[src/rtl/threshold_dac_spi.sv]
// Write-only 3-wire SPI serialiser for the threshold DAC: one 24-bit frame {DAC_CMD, code} per accepted write.
// Optional DAC settling wait is built when THRESHOLD_DAC_SETTLE_EN is defined.
//
// state    | meaning
// IDLE     | ready high, waiting for a write strobe
// SHIFT    | CS low, clocking out 24 bits MSB first (SPI mode 0)
// CS_HOLD  | SCLK low, CS held low for CLK_DIV cycles before release
// SETTLE   | CS high, waiting SETTLE_CYCLES for the DAC output to settle
module threshold_dac_spi #(
    parameter int unsigned CLK_DIV       = 2,
    parameter logic [7:0]  DAC_CMD       = 8'h30,
    parameter int unsigned SETTLE_CYCLES = 100
) (
    input  logic        clk_i,
    input  logic        rst_i,
    input  logic [15:0] threshold_i,
    input  logic        threshold_wre_i,
    output logic        threshold_rdy_o,
    output logic        wre_ovr_o,
    output logic        dac_cs_n_o,
    output logic        dac_sclk_o,
    output logic        dac_mosi_o
);

`ifdef THRESHOLD_DAC_SETTLE_EN
    typedef enum logic [1:0] {ST_IDLE, ST_SHIFT, ST_CS_HOLD, ST_SETTLE} state_t;
    localparam logic [15:0] SETTLE_MAX = 16'(SETTLE_CYCLES - 1);
`else
    typedef enum logic [1:0] {ST_IDLE, ST_SHIFT, ST_CS_HOLD} state_t;
    logic w_unused_settle;
    assign w_unused_settle = (SETTLE_CYCLES != 0);
`endif

    localparam logic [7:0] DIV_MAX = 8'(CLK_DIV - 1);

    state_t      r_state, w_state;
    logic [7:0]  r_div,   w_div;
    logic [4:0]  r_bit,   w_bit;
    logic [23:0] r_sr,    w_sr;
    logic        r_rdy,   w_rdy;
    logic        r_ovr,   w_ovr;
    logic        r_cs_n,  w_cs_n;
    logic        r_sclk,  w_sclk;
    logic        r_mosi,  w_mosi;
    logic        w_div_wrap;
`ifdef THRESHOLD_DAC_SETTLE_EN
    logic [15:0] r_settle, w_settle;
`endif

    assign w_div_wrap = (r_div == DIV_MAX);

    always_comb begin
        w_state = r_state;
        w_div   = r_div;
        w_bit   = r_bit;
        w_sr    = r_sr;
        w_rdy   = r_rdy;
        w_ovr   = r_ovr;
        w_cs_n  = r_cs_n;
        w_sclk  = r_sclk;
        w_mosi  = r_mosi;
`ifdef THRESHOLD_DAC_SETTLE_EN
        w_settle = r_settle;
`endif
        // A strobe outside IDLE never touches the frame; it only flags the overrun.
        if (threshold_wre_i && (r_state != ST_IDLE))
            w_ovr = 1'b1;

        case (r_state)
            ST_IDLE: begin
                if (threshold_wre_i) begin
                    w_sr    = {DAC_CMD, threshold_i};
                    w_mosi  = DAC_CMD[7];
                    w_cs_n  = 1'b0;
                    w_rdy   = 1'b0;
                    w_sclk  = 1'b0;
                    w_div   = 8'd0;
                    w_bit   = 5'd0;
                    w_state = ST_SHIFT;
                end
            end
            ST_SHIFT: begin
                if (w_div_wrap) begin
                    w_div  = 8'd0;
                    w_sclk = ~r_sclk;
                    if (r_sclk) begin
                        w_sr   = r_sr << 1;
                        w_mosi = r_sr[22];
                        w_bit  = r_bit + 5'd1;
                        if (r_bit == 5'd23) begin
                            w_mosi  = 1'b0;
                            w_state = ST_CS_HOLD;
                        end
                    end
                end else begin
                    w_div = r_div + 8'd1;
                end
            end
            ST_CS_HOLD: begin
                if (w_div_wrap) begin
                    w_div  = 8'd0;
                    w_cs_n = 1'b1;
`ifdef THRESHOLD_DAC_SETTLE_EN
                    w_settle = 16'd0;
                    w_state  = ST_SETTLE;
`else
                    w_rdy   = 1'b1;
                    w_state = ST_IDLE;
`endif
                end else begin
                    w_div = r_div + 8'd1;
                end
            end
`ifdef THRESHOLD_DAC_SETTLE_EN
            ST_SETTLE: begin
                if (r_settle == SETTLE_MAX) begin
                    w_rdy   = 1'b1;
                    w_state = ST_IDLE;
                end else begin
                    w_settle = r_settle + 16'd1;
                end
            end
`endif
            default: w_state = ST_IDLE;
        endcase
    end

    always_ff @(posedge clk_i) begin
        if (rst_i) begin
            r_state <= ST_IDLE;
            r_div   <= 8'd0;
            r_bit   <= 5'd0;
            r_sr    <= 24'd0;
            r_rdy   <= 1'b1;
            r_ovr   <= 1'b0;
            r_cs_n  <= 1'b1;
            r_sclk  <= 1'b0;
            r_mosi  <= 1'b0;
`ifdef THRESHOLD_DAC_SETTLE_EN
            r_settle <= 16'd0;
`endif
        end else begin
            r_state <= w_state;
            r_div   <= w_div;
            r_bit   <= w_bit;
            r_sr    <= w_sr;
            r_rdy   <= w_rdy;
            r_ovr   <= w_ovr;
            r_cs_n  <= w_cs_n;
            r_sclk  <= w_sclk;
            r_mosi  <= w_mosi;
`ifdef THRESHOLD_DAC_SETTLE_EN
            r_settle <= w_settle;
`endif
        end
    end

    assign threshold_rdy_o = r_rdy;
    assign wre_ovr_o       = r_ovr;
    assign dac_cs_n_o      = r_cs_n;
    assign dac_sclk_o      = r_sclk;
    assign dac_mosi_o      = r_mosi;

endmodule

[config.mk]
export PLATFORM = ihp-sg13g2
export DESIGN_NAME = threshold_dac_spi
export DESIGN_NICKNAME = d
export VERILOG_FILES = /design/src/rtl/threshold_dac_spi.sv
export SDC_FILE = /design/constraint.sdc
export NUM_CORES = 1
export LEC_CHECK = 0
export BUFFER_PORTS_ARGS = -buffer_cell sg13g2_buf_2
export CORE_AREA = 22 22 122 125
export DETAILED_ROUTE_END_ITERATION = 7
export DIE_AREA = 0 0 144 147
export PLACE_DENSITY_LB_ADDON = 0.05
export SLEW_MARGIN = 20
export SYNTH_ARGS = -nofsm -noshare
export SYNTH_HDL_FRONTEND = slang
export SYNTH_SLANG_ARGS = --single-unit
[constraint.sdc]
create_clock -name clk_i -period 1.6 [get_ports clk_i]
set_input_delay 0.08 -clock clk_i [delete_from_list [all_inputs] [get_ports clk_i]]
set_output_delay 0.08 -clock clk_i [all_outputs]
set_load 0.02 [all_outputs]
# After elaboration in Yosys (flattened, before gate mapping)
# Index checks and enable logic that the tools add are counted.
# word_totals
regBits	42
latch_bits	0
ramBits	0
rom_bits	0
input_bits	19
output_inout_bits	5
word_cells	58
memories	0
# op_classes
addsub	2
multipliers	0
n_div	0
n_lt_le_gt_ge	0
eq_ne	9
shifts	0
mux	26
bitwise_logic	1
n_reduce_logical	12
# op_table
operator	n
$mux 23	3
$pmux 23 s2	1
$mux 8	2
$pmux 8 s2	1
$mux 5	3
$mux 2	5
$ne 2x2->1 const B	5
$pmux 5 s2	1
$add 8x1->8 const B	1
$eq 8x1->1 const B	1
$reduce_bool 2->1	4
$mux 1	6
$pmux 1 s2	3
$pmux 2 s3	1
$reduce_and 3->1	2
$add 5x1->5 const B	1
$eq 5x5->1 const B	1
$reduce_and 5->1	1
$reduce_and 4->1	1
$eq 2x1->1 const B	1
$eq 2x2->1 const B	1
$logic_not 2->1	1
$reduce_and 2->1	1
$reduce_or 2->1	1
other kinds (2)	2

# Longest topological paths before layout
# Gate-level depths: netlist of run 1.
# logic_depth
word_depth	5
ltp_mapped	7
depth_no_buf	4

# Worst setup path before layout of run 1
# Ideal clock, no wire load.
# synth_timing
path_type	register -> register
from	register r_div[3]
to	register r_bit[1]
setup_time_ps	126
arrival_time_ps	1115
required_time_ps	1474
slack_ps	359
stages_incl_launch_ff	6
n_path_buf	1
synth_period_minus_slack_ps	1241
cell_sequence	dfrbpq_1 > or4_1 > nor4_2 > buf_8 > nand3b_1 > a21oi_1
# synth_between
elab_chain_cells	3
# synth_rtl
element	line	rtl
start: declaration	37	logic [7:0] r_div, w_div;
start signal: assignment	144	r_div <= w_div;
$eq 8x1->1	50	assign w_div_wrap = (r_div == DIV_MAX);
$ne 2x2->1 (no source line)	--	
$reduce_and 4->1 (no source line)	--	
end signal: assignment	145	r_bit <= w_bit;
end: declaration	38	logic [4:0] r_bit, w_bit;
# No other way between the ends.
# A chain may end at the register's enable or synchronous reset.

# Worst setup path in the final report of run 1
# layout_timing
from	register r_div[3]
to	register r_state[1]
# layout_between
elab_chain_cells	3
elab_cells_between_ends	4
classes_between	eq/ne (3); reduce/logical (1)
# layout_rtl
element	line	rtl
$eq 8x1->1 (*)	50	
$ne 2x2->1 (no source line)	--	
$reduce_and 5->1 (no source line) (*)	--	
end signal: assignment	143	r_state <= w_state;
end: declaration	36	state_t r_state, w_state;
# Mark *: on every way between the ends. The rest lies on a longest branch, timed or not.

==> results of run 1 <==
-- path summary, 6_finish.rpt --
kind | to | slack (ps) | cells past startpoint
setup / recovery | r_state[1] | 250 | 6
hold / removal | r_sr[0] | 20 | 3
hold reg to reg | wre_ovr_o | 280 | 2
setup reg to reg | r_state[1] | 250 | 6
-- cells in the mapped netlist --
library cell / count / area share
sg13g2_nand4_1: 2 / 0.0056
sg13g2_inv_1: 7 / 0.0098
sg13g2_or3_1: 3 / 0.0098
sg13g2_nor4_2: 1 / 0.0056
sg13g2_or2_2: 1 / 0.0028
sg13g2_nand2b_2: 1 / 0.0037
sg13g2_nand3b_1: 4 / 0.013
sg13g2_or3_2: 1 / 0.0037
sg13g2_a221oi_1: 2 / 0.0074
sg13g2_tiehi: 1 / 0.0019
sg13g2_xnor2_1: 3 / 0.011
sg13g2_a21oi_1: 34 / 0.079
sg13g2_buf_4: 1 / 0.0037
sg13g2_dfrbpq_1: 42 / 0.53
sg13g2_and3_1: 1 / 0.0033
sg13g2_and2_1: 4 / 0.0093
sg13g2_buf_8: 4 / 0.024
sg13g2_nor4_1: 3 / 0.0084
sg13g2_or4_1: 2 / 0.0074
sg13g2_nand2_2: 1 / 0.0028
sg13g2_nor2b_1: 3 / 0.0070
sg13g2_nor2_1: 10 / 0.019
sg13g2_or2_1: 1 / 0.0023
sg13g2_nand3_1: 28 / 0.065
sg13g2_o21ai_1: 8 / 0.019
sg13g2_mux2_1: 3 / 0.014
sg13g2_a22oi_1: 15 / 0.042
sg13g2_nand2b_1: 3 / 0.0070
sg13g2_nor3_1: 9 / 0.021
sg13g2_buf_1: 13 / 0.024
sg13g2_nand2_1: 15 / 0.028
sg13g2_xor2_1: 2 / 0.0074
sg13g2_or4_2: 1 / 0.0042
-- state kept, by name, summed over array words and instances, names as in the netlist --
| signal | count |
|---|---|
| r_state | 2 |
| wre_ovr_o | 1 |
| dac_mosi_o | 1 |
| r_bit | 5 |
| r_sr | 23 |
| dac_cs_n_o | 1 |
| r_div | 8 |
| dac_sclk_o | 1 |
-- metrics by stage --
stage | setup WS (ps) | total power [W]
final | 247.8 | 0.002054
after global routing | 143.5 | 0.002131
after CTS | 238.8 | 0.002072
after detailed placement | 264.1 | 0.001605
after global placement | 283.2 | 0.001605
after floorplan | 358.6 | 0.001564
-- report_power, final --
group	switching (W)	total (W)	internal, W
sequential	0.0000147	0.00147	0.00146
clock	0.000249	0.000468	0.000218
combinational	0.0000700	0.000116	0.0000462
-- cell type report --
type	instances	area (sq um)
Tie cell	42	304.8
Clock buffer	9	130.6
Fill cell	627	5652
Sequential cell	42	2058
Multi-Input combinational cell	161	1591
Inverter	7	38.10
Timing Repair Buffer	46	382.8
Clock inverter	6	32.66
-- worst register-to-register path, delay by kind of cell (launching register included) --
kind                   cells  stage delay, ps
AO/OA/AOI/OAI              1              70
buffers and inverters      2             230
flip-flops                 1             210
AND/OR/NAND/NOR            3             730
-- layer usage --
metal,global-route usage,routed length (um)
Metal2,0.1186,3750
Metal3,0.06798,2801
Metal4,0,31
Metal5,0,0
-- cell usage in the layout, fill, tap and decap left out, types with 10 or more instances in the layout --
| cell | netlist | final |
|---|---|---|
| sg13g2_dfrbpq_1 | 42 | 42 |
| sg13g2_buf_4 | 1 | 10 |
| sg13g2_buf_1 | 13 | 22 |
| sg13g2_nor2_1 | 10 | 10 |
| sg13g2_a22oi_1 | 15 | 15 |
| sg13g2_nand2_1 | 15 | 15 |
| sg13g2_buf_2 | 0 | 23 |
| sg13g2_nand3_1 | 28 | 28 |
| sg13g2_inv_1 | 7 | 13 |
| sg13g2_tiehi | 1 | 42 |
| sg13g2_a21oi_1 | 34 | 34 |
-- logic make-up (layout without fill, tap and decap cells) --
family          count (synthesis)  count (layout)
mux                             3               3
buf+inv                        25              68
flops                          42              42
simple gates                   94              94
other cells                     1              42
compound gates                 59              59
xor+xnor                        5               5
==> impl_results.rst, run 1 <==
.. list-table::
   :header-rows: 1

   * - Metric
     - Value
   * - Outcome
     - finished clean
   * - Largest net degree at the start of global routing
     - 9
   * - Detailed-placement wirelength estimate
     - between 4000 and 5000 um
   * - Wire length of the first global-routing pass
     - 10860 um
   * - Class of the worst hold path
     - primary input to register
   * - Remaining max-slew budget at the tightest pin
     - 0.8786
   * - Final number of hold-violating endpoints
     - 0
   * - Crit path max-delay family
     - simple AND/OR/NAND/NOR gates
   * - Number of standard-cell rows in the floorplan
     - 27
   * - Crit path capture type
     - register
   * - Required time of the critical path
     - 1710 ps
   * - CTS root buffer
     - sg13g2_buf_4
   * - Count of input and output buffers
     - 23
   * - Count of buffering cells on the critical path with inverters included
     - 2
   * - Setup TNS
     - 0 ps
   * - Vias in the first global route
     - 1836
   * - Flip-flop and latch count after synthesis
     - 42
   * - Part of the cycle the worst path needs
     - 0.8451
   * - Quantity of hold-fixing buffers added after cts
     - 0
   * - Top-Level Pins
     - 24
   * - Diode count
     - 0
   * - Unique cell type count in the Yosys netlist
     - 33
   * - Slowest cell on the critical path
     - sg13g2_or4_2
   * - Total non-filler cell area in the finished layout
     - 4538 sq um
   * - Dominant combinational cell family by area after synthesis
     - simple AND/OR/NAND/NOR gates
   * - Area inside the core boundary
     - 10190 sq um
   * - Per-cell routed wire length
     - around 21 um
   * - Total die area
     - 21170 sq um
   * - Number of well-tap cells placed
     - 0
   * - Ratio of cells with drive above 1 in the final layout
     - 0.1246
   * - Chain of cells forming the critical path
     - or4_1, or4_2, buf_4, buf_1, or2_1, a21oi_1
   * - Clock Tree Buf Depth
     - 2
   * - Pins over their fanout limit
     - 0
   * - Post-route antenna net violation count
     - 0
   * - Crit Path Category
     - register to register
   * - Drt first pass iters
     - 4
   * - Final setup viols
     - 0
   * - Sink Count
     - 42
   * - RSZ-0062 raised after global routing
     - false
   * - Clock-pin slew reported for the worst setup and hold paths after clock tree synthesis
     - 50 ps
   * - Largest incremental delay on the critical path
     - 340 ps
   * - Number of cells in the finished layout apart from fillers
     - 313
   * - Number of buffers created by CTS
     - 9
   * - Leakage
     - between 300 and 400 nW
   * - Max rail drop VDD
     - 3.526 mV
   * - Max-slew violations
     - 0
   * - Number of cells produced by synthesis
     - between 200 and 250
   * - Crit-path max FO
     - 8
   * - Startpoint of the lowest-slack register-to-register path
     - r_div[3]
   * - Area growth, synth to finish
     - 16.43%
   * - All-layer global routing usage
     - 0.04492
   * - Simple-Gate Fraction of Synth Area
     - 0.2286
   * - Compound-Gate Fraction of Synth Area
     - 0.1470
   * - Final core occ
     - 0.4453
   * - DRC violation total after the first TritonRoute iteration
     - roughly 70
   * - Insertion delay of the later-clocked pin in the worst-skew pair
     - 230 ps
   * - Element type at the critical path start
     - register
   * - Mux share of post-synthesis cell area
     - 0.01397
   * - Portion of the post-synthesis area used by sequential elements
     - 0.5280
   * - Mean instance size in the synthesized netlist
     - 17.02 sq um
   * - Yosys warns
     - 1
   * - Measured slew at the worst slew-check pin
     - 304.3 ps
   * - CTS tree
     - built
   * - Total congestion overflow
     - 0
   * - Placed insts
     - 298
   * - Post-synthesis instance area
     - ~4000 sq um
   * - WP data arrival
     - 1460 ps
   * - Setup clock skew after layout
     - between 3 and 4 ps
   * - Min-Delay Startpoint
     - threshold_i[0]
   * - Post-CTS setup buffer count
     - 0
   * - Placed instance area
     - between 4000 and 5000 sq um
   * - Smallest hold slack
     - ~21 ps
   * - Gpl congestion
     - 0.4817
   * - Die W
     - 144 um
   * - Height of the chip
     - between 100 and 150 um
   * - XOR/XNOR Fraction of Synth Area
     - 0.01862
   * - Resized cells post-CTS
     - 0
   * - Detailed-route vias per instance
     - around 5.5
   * - Minimum clock period after layout
     - 1352 ps
   * - Clock H-tree levels
     - 3
   * - Highest clock rate
     - 739.6 MHz
   * - Total DRC errors in the routed layout
     - 0
   * - Effective utilization at floorplan
     - 0.3825
   * - Total wire length after detailed routing
     - 6582 um
   * - Via count
     - 1715
   * - Number of antenna violations at the first check in global routing
     - 0
   * - Power density over the cells
     - 452.6 nW/um^2
   * - Max_cap viols
     - 0
   * - Net count of the finished layout
     - 328
   * - Launch point of the critical path
     - r_div[3]
No activity file was read; power rests on OpenSTA's default activity.
==> run 2: changes to the inputs <==
Clock period 1.6 ns to 1.4 ns, I/O delays scaled along.
==> run 2 against run 1 <==
  * Core utilization grew 0.75 points
  * Clock skew barely moved
  * Flip-flop and latch count did not move
  * Via count increased by 1.4%
  * Combinational power grew 21%
  * Design area up 1.7%
  * Worst hold slack gained 40 ps
  * Sequential share of layout area decreased by 0.75 points
  * Power grew 15%
==> impl_results.rst, run 2 (same netlist as run 1, synthesis figures left out) <==
.. list-table::
   :header-rows: 1

   * - Metric
     - Value
   * - Remaining max-slew budget at the tightest pin
     - 0.9063 (+0.02764)
   * - DRC violation total after the first TritonRoute iteration
     - 95 (+32%)
   * - Element type at the critical path start
     - register
   * - Largest incremental delay on the critical path
     - 340 ps (about the same)
   * - Diode count
     - 0 (unchanged)
   * - Highest clock rate
     - 781.2 MHz (+5.6%)
   * - Leakage
     - 356.5 nW (-2.7%)
   * - Highest-count cells in the layout ignoring fill and taps
     - sg13g2_dfrbpq_1, sg13g2_tiehi, sg13g2_a21oi_1
   * - Total net switching power
     - 0.0003867 W (+16%)
   * - Sequential share of power
     - 0.712 (-0.004)
   * - Total chip power
     - 0.002356 W (+15%)
   * - Number of buffers created by CTS
     - 9 (unchanged)
   * - Total wire length after detailed routing
     - 6678 um (+1.5%)
   * - Minimum clock period after layout
     - 1280 ps (-72.02 ps)
   * - Area inside the core boundary
     - 10190 sq um (unchanged)
   * - Number of cells in the finished layout apart from fillers
     - 318 (+1.6%)
   * - Crit path setup slack, layout
     - 119.8 ps (-128.0 ps)
   * - Drt first pass iters
     - 4 (unchanged)
   * - Via count
     - 1739 (+1.4%)
   * - Insertion delay of the later-clocked pin in the worst-skew pair
     - 230 ps (about the same)
   * - Register name with the most flops
     - r_sr
   * - Slowest cell on the critical path
     - sg13g2_or4_2
   * - Int Power
     - 0.001969 W (+15%)
   * - Placed insts
     - 300 (+0.67%)
   * - Max_cap viols
     - 0 (unchanged)
   * - Chain of cells forming the critical path
     - or4_1, or4_2, buf_4, or3_1, a21oi_1
   * - Power share of the clock group
     - 0.228 (about the same)
   * - Total non-filler cell area in the finished layout
     - 4614 sq um (+1.7%)
   * - Final number of hold-violating endpoints
     - 0 (unchanged)
   * - Net count of the finished layout
     - 333 (+1.5%)
   * - Placed instance area
     - 4394 sq um (+0.46%)
   * - Number of well-tap cells placed
     - 0 (unchanged)
   * - Crit Path Category
     - register to register
   * - Vias in the first global route
     - 1899 (+3.4%)
   * - Post-route antenna net violation count
     - 0 (unchanged)
   * - Die W
     - 144 um (unchanged)
   * - Total DRC errors in the routed layout
     - 0 (unchanged)
   * - CTS root buffer
     - sg13g2_buf_4
   * - Total die area
     - 21170 sq um (unchanged)
   * - Class of the worst hold path
     - primary input to register
   * - Wire length of the first global-routing pass
     - 11050 um (+1.7%)
   * - Setup TNS
     - 0 ps (unchanged)
   * - Logic gate share of total power
     - 0.059 (+0.002)
   * - Worst setup slack before clock tree synthesis
     - 73.02 ps (-191.1 ps)
   * - Gpl congestion
     - 0.4812 (-0.10%)
   * - Filler cell count
     - 663 (+5.7%)
   * - Crit path capture type
     - register
   * - Count of input and output buffers
     - 23 (unchanged)
   * - Setup clock skew after layout
     - 3.861 ps (+0.1226 ps)
   * - Pins over their fanout limit
     - 0 (unchanged)
   * - Sink Count
     - 42 (unchanged)
   * - Number of standard-cell rows in the floorplan
     - 27 (unchanged)
   * - Max rail drop VDD
     - 6.304 mV (+79%)
   * - Max-slew violations
     - 0 (unchanged)
   * - WP data arrival
     - 1390 ps (-70 ps)
   * - Final setup viols
     - 0 (unchanged)
   * - RSZ-0062 raised after global routing
     - false
   * - Measured slew at the worst slew-check pin
     - 235.0 ps (-69.31 ps)
   * - Clock H-tree levels
     - 3 (unchanged)
   * - Registers with the most flip-flops
     - r_sr x23, r_div x8, r_bit x5
   * - Clock-pin slew reported for the worst setup and hold paths after clock tree synthesis
     - 40 ps (about the same)
   * - Power density over the cells
     - 510.6 nW/um^2 (+13%)
   * - Part of the cycle the worst path needs
     - 0.9144 (+0.06929)
   * - Required time of the critical path
     - 1510 ps (-200 ps)
   * - Effective utilization at floorplan
     - 0.3825 (unchanged)
   * - Area growth, synth to finish
     - 18.39%
   * - Detailed-route vias per instance
     - 5.469 (-0.19%)
   * - Clock Tree Buf Depth
     - 2 (unchanged)
   * - Height of the chip
     - 147 um (unchanged)
   * - Number of antenna violations at the first check in global routing
     - 0 (unchanged)
   * - All-layer global routing usage
     - 0.04614 (+0.001228)
   * - CTS tree
     - built
   * - Crit-path max FO
     - 8 (unchanged)
   * - Largest net degree at the start of global routing
     - 9 (unchanged)
   * - Net switching fraction of the power
     - 0.1641 (+0.001426)
   * - Ratio of cells with drive above 1 in the final layout
     - 0.1352 (+0.01062)
   * - Max FFs per register
     - 23 (unchanged)
   * - Outcome
     - finished clean
   * - Per-cell routed wire length
     - 21.00 um (-0.14%)
   * - Top-Level Pins
     - 24 (unchanged)
   * - Total congestion overflow
     - 0 (unchanged)
   * - Detailed-placement wirelength estimate
     - 4994 um (+0.78%)
==> run 2: changes by cell type in the layout (fill, tap and decap cells not counted) <==
cell                  change
sg13g2_dlygate4sd3_1      +2
sg13g2_buf_2              +3
sg13g2_buf_1              -1
sg13g2_buf_8              +1
==> run 2: path summary, 6_finish.rpt <==
check                  from  slack, ps  depth (start not counted)   endpoint
max reg2reg        r_div[3]        120                          5   r_bit[2]
max                r_div[3]        120                          5   r_bit[2]
min          threshold_i[4]         60                          3    r_sr[4]
min reg2reg       wre_ovr_o        290                          2  wre_ovr_o
==> run 2: cell type report <==
| cell class | instances | area [sq um] | share of cell area |
|---|---|---|---|
| flip-flops and latches | 42 | 2058 | 0.4459 |
| multi-input cells | 161 | 1591 | 0.3449 |
| repair buffers | 51 | 459.0 | 0.09949 |
| tie cells | 42 | 304.8 | 0.06606 |
| clock buffers | 9 | 130.6 | 0.02831 |
| inverters | 7 | 38.10 | 0.008258 |
| clock inverters | 6 | 32.66 | 0.007078 |
==> run 2: routing by layer <==
metal	track usage	wire [um]
Metal5	0	4
Metal4	0	17
Metal3	0.06863	2863
Metal2	0.1235	3793
==> run 2: power by group through the flow <==
stage	registers (W)	logic [W]	clock network (W)
global placement	0.00170	0.000137	0
CTS	0.00168	0.000141	0.000565
global route	0.00168	0.000160	0.000610
detailed placement	0.00170	0.000137	0
floorplan	0.00170	0.0000912	0
finish	0.00168	0.000140	0.000538
==> run 2: worst max-delay path: cells and delay by family (launching register included) <==
kind,cells,cell delay (ps)
compound gates,1,70
buf+inv,1,130
flops,1,210
simple gates,3,750
==> run 2: per-stage QoR <==
stage / hold slack (ps) / utilization
finish: 60.72 / 0.4528
global route: 48.60 / 0.4528
CTS: 50.61 / 0.4505
detailed placement: 229.4 / 0.4313
global placement: 229.4 / 0.4313
floorplan: 180.4 / -
==> run 2: what timing repair did <==
action,4_1_cts,5_1_grt
hold buffers,2,0
endpoints found under the hold margin,1,0
setup buffers,0,1
setup endpoints to repair,0,18
resized for setup,0,0
